## config.mk

```make
export PLATFORM = asap7
export DESIGN_NAME = escalonador_processos
export DESIGN_NICKNAME = d
export VERILOG_FILES = /design/src/rtl/escalonador_processos_pkg.sv /design/src/rtl/escalonador_processos_seletor_rr.sv /design/src/rtl/escalonador_processos.sv
export SDC_FILE = /design/constraint.sdc
export NUM_CORES = 1
export LEC_CHECK = 0
export BUFFER_PORTS_ARGS = -buffer_cell BUFx2_ASAP7_75t_R
export CORE_MARGIN = 1
export CORE_UTILIZATION = 50
export CORNER = BC
export CTS_CLUSTER_SIZE = 24
export DETAILED_ROUTE_END_ITERATION = 10
export GPL_ROUTABILITY_DRIVEN = 0
export HOLD_SLACK_MARGIN = 5.0
export PLACE_DENSITY_LB_ADDON = 0.3
export SLEW_MARGIN = 40
export SYNTH_ARGS = -nofsm -noshare
export SYNTH_HDL_FRONTEND = slang
export SYNTH_SLANG_ARGS = --single-unit
export TNS_END_PERCENT = 30
```

## constraint.sdc

```tcl
# times in ps, capacitances in fF
create_clock -name clk -period 170 [get_ports clk]
set_input_delay 8.5 -clock clk [delete_from_list [all_inputs] [get_ports clk]]
set_output_delay 8.5 -clock clk [all_outputs]
set_load 2 [all_outputs]
```

## src/rtl/escalonador_processos_pkg.sv

```systemverilog
// Shared types and helpers for the round-robin process scheduler.
package escalonador_processos_pkg;

  typedef enum logic [2:0] {
    SO        = 3'd0,
    SELECIONA = 3'd1,
    RESTAURA  = 3'd2,
    EXEC      = 3'd3,
    SALVA     = 3'd4,
    FIM       = 3'd5
  } estado_t;

  // Process id reserved for the operating system.
  localparam int unsigned ID_SO = 0;

  // Bits needed to hold ids 0..n (0 = OS).
  function automatic int unsigned id_width(input int unsigned n);
    return $clog2(n + 1);
  endfunction

  // Bits needed to index n process slots (at least one).
  function automatic int unsigned ptr_width(input int unsigned n);
    return (n > 1) ? $clog2(n) : 1;
  endfunction

endpackage

```

## src/rtl/escalonador_processos_seletor_rr.sv

```systemverilog
// Circular priority picker: first set bit of mask strictly after ptr, wrapping
// around so that ptr itself is considered last.
module escalonador_processos_seletor_rr
  import escalonador_processos_pkg::*;
#(
  parameter int unsigned N_PROC = 4
) (
  input  logic [N_PROC-1:0]              mask,
  input  logic [ptr_width(N_PROC)-1:0]   ptr,
  output logic [ptr_width(N_PROC)-1:0]   pick,
  output logic                           none
);

  localparam int unsigned PTR_W = ptr_width(N_PROC);

  int unsigned idx;

  // Scan the N slots starting just after ptr; keep the first live one.
  always_comb begin
    pick = '0;
    none = 1'b1;
    idx  = 0;
    for (int i = 0; i < int'(N_PROC); i++) begin
      idx = (32'(ptr) + 32'(i) + 32'd1) % N_PROC;
      if (none && mask[PTR_W'(idx)]) begin
        pick = PTR_W'(idx);
        none = 1'b0;
      end
    end
  end

endmodule

```

## src/rtl/escalonador_processos.sv

```systemverilog
// Round-robin process scheduler: tracks the running process, preempts on
// quantum expiry, retires processes on HALT, drives context save/restore and
// the partition base address.
module escalonador_processos
  import escalonador_processos_pkg::*;
#(
  parameter int unsigned N_PROC       = 4,
  parameter int unsigned QUANTUM      = 16,
  parameter int unsigned TAM_PARTICAO = 50,
  parameter int unsigned BASE_SO      = 50,
  parameter int unsigned ENDER_W      = 9
) (
  input  logic                          clk,
  input  logic                          reset,
  input  logic                          step,
  input  logic                          WAIT,
  input  logic                          HALT,
  input  logic                          carrega,
  input  logic [N_PROC-1:0]             proc_valido,
  output logic [id_width(N_PROC)-1:0]   id_proc,
  output logic                          Sel_BIOS,
  output logic [ENDER_W-1:0]            base_ender,
  output logic                          salva_ctx,
  output logic                          restaura_ctx,
  output logic                          quantum_over,
  output logic [N_PROC-1:0]             ativos,
  output logic                          todos_fim
);

  localparam int unsigned ID_W  = id_width(N_PROC);
  localparam int unsigned PTR_W = ptr_width(N_PROC);
  localparam int unsigned CNT_W = $clog2(QUANTUM);

  if (BASE_SO + N_PROC * TAM_PARTICAO > (1 << ENDER_W)) begin : g_cfg_err
    $error("escalonador_processos: process partitions exceed the address space");
  end

  estado_t            state, next_state;
  logic [PTR_W-1:0]   ptr, ptr_d;
  logic [CNT_W-1:0]   counter, counter_d;
  logic [ID_W-1:0]    id_d;
  logic [N_PROC-1:0]  ativos_d, cur_bit;
  logic               sel_d, salva_d, restaura_d, qo_d, fim_d;
  logic [PTR_W-1:0]   pick;
  logic               none;
  logic               expira, outros;

  escalonador_processos_seletor_rr #(.N_PROC(N_PROC)) u_seletor (
    .mask (ativos),
    .ptr  (ptr),
    .pick (pick),
    .none (none)
  );

  // Slot of the running process and slice-expiry conditions.
  always_comb begin
    cur_bit = N_PROC'(1) << ptr;
    outros  = |(ativos & ~cur_bit);
    expira  = step && !WAIT && !HALT && (counter == CNT_W'(QUANTUM - 1));
  end

  // State register.
  always_ff @(posedge clk) begin
    if (reset) state <= SO;
    else       state <= next_state;
  end

  // Next-state logic.
  always_comb begin
    next_state = state;
    case (state)
      SO, FIM: begin
        if (carrega) next_state = (proc_valido == '0) ? FIM : SELECIONA;
      end
      SELECIONA: next_state = none ? FIM : RESTAURA;
      RESTAURA:  next_state = EXEC;
      EXEC: begin
        if (step && HALT)         next_state = outros ? SELECIONA : FIM;
        else if (expira && outros) next_state = SALVA;
      end
      SALVA:     next_state = SELECIONA;
      default:   next_state = SO;
    endcase
  end

  // Next values of the datapath registers and registered outputs.
  always_comb begin
    id_d       = id_proc;
    ptr_d      = ptr;
    ativos_d   = ativos;
    counter_d  = counter;
    qo_d       = 1'b0;
    case (state)
      SO, FIM: begin
        if (carrega) begin
          ativos_d = proc_valido;
          ptr_d    = PTR_W'(N_PROC - 1);
        end
      end
      SELECIONA: begin
        if (!none) begin
          id_d  = ID_W'(pick) + ID_W'(1);
          ptr_d = pick;
        end
      end
      RESTAURA: counter_d = '0;
      EXEC: begin
        if (step && HALT) begin
          ativos_d = ativos & ~cur_bit;
        end else if (step && !WAIT) begin
          if (expira) begin
            counter_d = '0;
            qo_d      = 1'b1;
          end else begin
            counter_d = counter + CNT_W'(1);
          end
        end
      end
      default: ;
    endcase
    if (next_state == FIM || next_state == SO) id_d = ID_W'(ID_SO);
    sel_d      = (next_state != EXEC);
    salva_d    = (next_state == SALVA);
    restaura_d = (next_state == RESTAURA);
    fim_d      = (next_state == FIM);
  end

  // Datapath and output registers.
  always_ff @(posedge clk) begin
    if (reset) begin
      id_proc      <= ID_W'(ID_SO);
      ptr          <= '0;
      ativos       <= '0;
      counter      <= '0;
      Sel_BIOS     <= 1'b1;
      salva_ctx    <= 1'b0;
      restaura_ctx <= 1'b0;
      quantum_over <= 1'b0;
      todos_fim    <= 1'b0;
    end else begin
      id_proc      <= id_d;
      ptr          <= ptr_d;
      ativos       <= ativos_d;
      counter      <= counter_d;
      Sel_BIOS     <= sel_d;
      salva_ctx    <= salva_d;
      restaura_ctx <= restaura_d;
      quantum_over <= qo_d;
      todos_fim    <= fim_d;
    end
  end

  // Partition base of the current id; the OS sits at address 0.
  always_comb begin
    if (id_proc == ID_W'(ID_SO)) base_ender = '0;
    else base_ender = ENDER_W'(BASE_SO)
                    + (ENDER_W'(id_proc) - ENDER_W'(1)) * ENDER_W'(TAM_PARTICAO);
  end

endmodule

```

==> flow_metrics.tcl, run 1 <==
set metrics [dict create \
    worst_slew_pin_slew_ps 51.6 \
    worst-endpoint-required_ps 208 \
    synth_most_common_cell "INVx1" \
    drv_slew 0 \
    finalCritPeriodShare_pct 112 \
    final_cell_area_um2 28.1 \
    path_max_fanout 5 \
    nFillCells 199 \
    rows 23 \
    vias 1778 \
    ant_nets 0 \
    drc 0 \
    drive_above_1_share_pct 49.6 \
    synthCells 178 \
    synth_cell_types 34 \
    cts_htree_levels 1 \
    whs_ps 5.48 \
    cpPeakStageDelay_ps 54 \
    nets 257 \
    multi_input_area_um2 12.1 \
    clk_latency_ps 37 \
    track_usage_pct 7.64 \
    ctsRootBufferMaster "BUFx2" \
    drt-wirelength-per-cell_um 1.48 \
    ios 31 \
    syn_nets 188 \
    synth_top_area_share_pct 29.6 \
    drt-total-wl_um 432 \
    start_util_pct 52.3 \
    slew_headroom_pct 83.9 \
    finalHoldViolCount 0 \
    die_area_um2 71.1 \
    cp_num_buf_inv 0 \
    fp.dieH_um 8.43 \
    grt_pass1_vias 1694 \
    violations "setup timing" \
    synthArstFlopShare_pct 0 \
    cts.sinks 21 \
    grt_max_degree 15 \
    syn_area_um2 20.7 \
    start_kind "register" \
    seq_area_frac_synth_pct 29.6 \
    ys_warn_count 1 \
    finalSetupViolCount 16 \
    pwr_density_cell_nw_per_um2 33300 \
    clkSlewWorstSetupHoldPaths_ps 31 \
    path_cells "AND2x4 -> AO21x1 -> AO21x2 -> OR4x1 -> AO32x1 -> AO21x2" \
    yosys-top-cells-area "DFFHQNx1 (30%), AO21x1 (6.3%), NOR2x1 (5.9%)" \
    fin_skew_ps 3.47 \
    yosys.area.top_type "DFFHQNx1" \
    ys_ff_latch 21 \
    cp_data_arrival_time_ps 228 \
    ys_top_cells_by_count "INVx1 (23), DFFHQNx1 (21), AO21x1 (15)" \
    syn_to_final_growth_pct 35.8 \
    synth-main-ff-cell "DFFHQNx1" \
    io_buffers 29 \
    tritoncts "done" \
    numPlacedInstances 273 \
    core_area_um2 39.6 \
    critical_path.top_delay_family "compound AO/OA/AOI/OAI gates" \
    vdd_drop_max_mv 13.0 \
    run_status "finished, violations left" \
    p_leak_nw 19.9 \
    stdcell_count 292 \
    power_mw 0.936 \
    end_kind "register" \
    fmax_mhz 5260 \
    worst-setup-path-type "register to register" \
    dr.first_iter.drc_count 32 \
    grt_overflow 0 \
    clk_path_buf_depth 2 \
    rsz0062_at_grt "true" \
    diodes 0 \
    die_x_um 8.43 \
    grt_pass1_wl_um 686 \
    path_common_cell "AO21x2" \
    avgSynthCellArea_um2 0.116 \
    worst_slack_ps -20.0 \
    maxCapViolCount 0 \
    fin_crit_ps 190 \
    firstDrtPassIters 2 \
    place_area_um2 26.0 \
    viasPerCell 6.09 \
    post-dp-hpwl_um 329 \
    slowest_stage "DFFHQNx2" \
    cts_buffers 3 \
    seqCellArea_um2 6.20 \
    holdCritPathClass "primary input to register" \
]
report_power, final:
part	total (mW)	internal (mW)	switching [mW]
Clock	0.167	0.102	0.0645
Sequential	0.273	0.237	0.0354
Combinational	0.497	0.266	0.231
worst paths after layout:
kind / startpoint / end / slack (ps) / cells after the start
hold / removal: WAIT / counter[3]$_SDFFE_PP0P_ / 5 / 4
setup reg to reg: ptr[0]$_SDFFE_PP0P_ / state[1]$_SDFF_PP0_ / -20 / 6
hold reg to reg: id_proc[1]$_SDFFE_PP0P_ / id_proc[1]$_SDFFE_PP0P_ / 58 / 2
setup / recovery: ptr[0]$_SDFFE_PP0P_ / state[1]$_SDFF_PP0_ / -20 / 6
tightest hold or removal path, stage by stage:
cell and delay (ps):
BUFx2 11, OR3x1 15, OR4x1 15, AOI21x1 7
per-layer routing:
metal	vias up	wire, um	global-route usage [%]
M7	-	0	0
M6	0	0	0
M5	0	10	2.27
M4	15	47	2.76
M3	106	218	16.6
M2	922	156	15.4
M1	735	-	-
per-stage QoR:
stage	setup TNS [ps]	setup slack, ps	util, %
final	-131	-20.0	71.0
after CTS	-95.4	-16.1	69.7
after floorplan	-134	-23.9	-
after global routing	-215	-24.0	71.0
after global placement	-97.6	-18.5	65.7
after detailed placement	-119	-21.7	65.7
placed cells by master (no fill, tap or decap), types with 2 or more instances in the layout:
master and instances:
BUFx2 41, OA211x2 2, AOI22x1 3, DFFHQNx1 16, AND4x1 2, INVx1 21, DFFHQNx2 5, AND3x1 9
OA21x2 6, OR3x1 6, OR2x2 2, OR4x1 6, AO21x2 3, BUFx3 38, NAND2x1 12, NOR2x1 14
INVx2 2, OAI21x1 3, AO21x1 14, AOI211x1 2, AND5x1 2, NOR3x1 2, AND2x2 9, BUFx6f 4
AO32x1 3, AOI21x1 6
registers in the layout, summed over array words and instances (netlist names):
signal / cells
counter: 4
Sel_BIOS: 1
state: 3
salva_ctx: 1
id_proc: 3
ptr: 2
todos_fim: 1
quantum_over: 1
restaura_ctx: 1
ativos: 4
logic make-up after synthesis:
| logic type | count (synthesis) | synth area share (%) |
|---|---|---|
| AND/OR/NAND/NOR | 68 | 30.8 |
| AO/OA/AOI/OAI | 46 | 25.8 |
| buffers and inverters | 40 | 12.1 |
| flip-flops | 21 | 29.6 |
| XOR/XNOR | 2 | 1.55 |
| other | 1 | 0.211 |
layout make-up:
cell class / instances / share of cell area [%]
multi-input combinational: 116 / 42.9
timing repair buffer: 80 / 23.8
sequential: 21 / 22.0
tap: 46 / 4.77
inverter: 24 / 3.99
clock buffer: 4 / 2.33
tie: 1 / 0.156
what timing repair did:
action / CTS / global route
setup buffers: 1 / 4
cloned: 0 / 0
pin swaps: 6 / 9
resized for setup: 8 / 5
hold buffers: 10 / 0
endpoints found under the hold margin: 11 / 0
endpoints found under the setup margin: 14 / 18
No activity file was read; power rests on OpenSTA's default activity.
==> run 2, diff against run 1 <==
CELL_PAD_IN_SITES_DETAIL_PLACEMENT = 1   (was default)
CELL_PAD_IN_SITES_GLOBAL_PLACEMENT = 1   (was default)
CORE_UTILIZATION = 38   (was 50)
==> flow_metrics.tcl, run 2 (synthesis gave the netlist of run 1 again) <==
set metrics [dict create \
    run_status "finished, violations left" \
    rows 27 \
    mostFrequentLayoutCells "BUFx3 (47), BUFx2 (41), INVx1 (20), DFFHQNx1 (17), AO21x1 (14)" \
    m3WireLength_um 272 \
    worst-setup-path-type "register to register" \
    io_buffers 29 \
    min_to "counter[3]$_SDFFE_PP0P_" \
    finalCritPeriodShare_pct 109 \
    vdd_drop_max_mv 6.75 \
    wl_m2_um 189 \
    multi_input_area_um2 12.1 \
    grt_max_degree 15 \
    cts.sinks 21 \
    vias 1830 \
    reg2reg_slack_ps -16 \
    cts_buffers 3 \
    power_mw 0.944 \
    maxCapViolCount 0 \
    post-dp-hpwl_um 399 \
    grt_pass1_vias 1875 \
    die_x_um 9.38 \
    drc 0 \
    fin_crit_ps 186 \
    worst-endpoint-required_ps 202 \
    dp_slack_ps -21.5 \
    diodes 0 \
    ctsRootBufferMaster "BUFx2" \
    nFillCells 408 \
    final_common_cell "BUFx3" \
    dr.first_iter.drc_count 13 \
    drt-total-wl_um 508 \
    stdcell_count 306 \
    track_usage_pct 7.35 \
    worst_slew_pin_slew_ps 52.2 \
    top_regs "ativos: 4 flops, counter: 4 flops" \
    die_area_um2 88.0 \
    hp-start "WAIT" \
    fp.dieH_um 9.38 \
    finalSetupViolCount 17 \
    slew_headroom_pct 83.7 \
    p_leak_nw 20.3 \
    worst_slack_ps -15.6 \
    reg2reg_from "ptr[0]$_SDFFE_PP0P_" \
    drv_slew 0 \
    timing.rr.end "id_proc[1]$_SDFFE_PP0P_" \
    clkSlewWorstSetupHoldPaths_ps 31 \
    numPlacedInstances 285 \
    grt_overflow 0 \
    fin_skew_ps 3.05 \
    holdPathStages 4 \
    tritoncts "done" \
    clk_latency_ps 37 \
    reg2reg_depth 7 \
    rsz0062_at_grt "true" \
    clk_path_buf_depth 2 \
    end_kind "register" \
    cp_data_arrival_time_ps 217 \
    whs_ps 6.47 \
    tns_ps -138 \
    cts_htree_levels 1 \
    finalHoldViolCount 0 \
    nets 263 \
    grt_pass1_wl_um 840 \
    pwr_density_cell_nw_per_um2 32800 \
    fmax_mhz 5390 \
    violations "setup timing" \
    m4_length_um 32 \
    firstDrtPassIters 2 \
    drt-wirelength-per-cell_um 1.66 \
    seqCellArea_um2 6.18 \
    start_util_pct 38.7 \
    syn_to_final_growth_pct 38.9 \
    path_max_fanout 5 \
    start_kind "register" \
    core_area_um2 53.5 \
    ant_nets 0 \
    drive_above_1_share_pct 50.8 \
    ios 31 \
    holdCritPathClass "primary input to register" \
    viasPerCell 5.98 \
]
run 2: changes by cell type in the layout (fill, tap and decap cells not counted), sizes merged:
cell	previous run	this run
BUF	84	90
run 2: per-layer routing:
metal  global-route usage, %  share of wire [%]
M7                         0                  0
M6                         0                  0
M5                      2.16                2.8
M4                      1.64                6.3
M3                      16.8                 54
M2                      14.5                 37
run 2: report_power, final:
part           internal, mW  switching (mW)  leakage (nW)
clock network         0.103          0.0675         0.587
logic                 0.264           0.239          16.1
registers             0.236          0.0343          3.56
total                 0.603           0.341          20.3
run 2: area by class of cell:
class | instances | area share (%)
sequential | 21 | 21.5
timing repair buffer | 86 | 24.4
inverter | 24 | 4.01
multi-input combinational | 116 | 42.1
clock buffer | 4 | 2.28
tap | 54 | 5.48
tie | 1 | 0.152
run 2: worst max path at each step:
stage / slack [ps] / from / end / cells past startpoint
floorplan: -24 / state[2]$_SDFF_PP0_ / id_proc[1]$_SDFFE_PP0P_ / 8
detailed placement: -22 / ptr[0]$_SDFFE_PP0P_ / state[1]$_SDFF_PP0_ / 6
CTS: -15 / ptr[0]$_SDFFE_PP0P_ / id_proc[1]$_SDFFE_PP0P_ / 7
finish: -16 / ptr[0]$_SDFFE_PP0P_ / id_proc[1]$_SDFFE_PP0P_ / 7
global placement: -17 / ptr[0]$_SDFFE_PP0P_ / state[1]$_SDFF_PP0_ / 6
global route: -19 / ptr[0]$_SDFFE_PP0P_ / id_proc[1]$_SDFFE_PP0P_ / 7
run 2: critical path, stage by stage (launching register included):
cell      delay [ps]
DFFHQNx2          55
AND2x4            19
AO21x1            15
AO21x2            20
BUFx3             15
NOR3x1            11
AO211x2           20
AND4x2            24
run 2: what timing repair did:
action,4_1_cts,5_1_grt
setup endpoints to repair,20,20
pin swaps,10,5
hold buffers,10,0
setup buffers,5,2
hold endpoints to repair,13,0
gates resized for setup,9,1
run 2: stage by stage:
step / util, % / cell area [um2]
5_1_grt: 53.7 / 28.8
3_5_place_dp: 49.6 / 26.6
2_1_floorplan: - / 20.7
4_1_cts: 53.3 / 28.6
6_report: 53.7 / 28.8
3_3_place_gp: 49.6 / 26.6
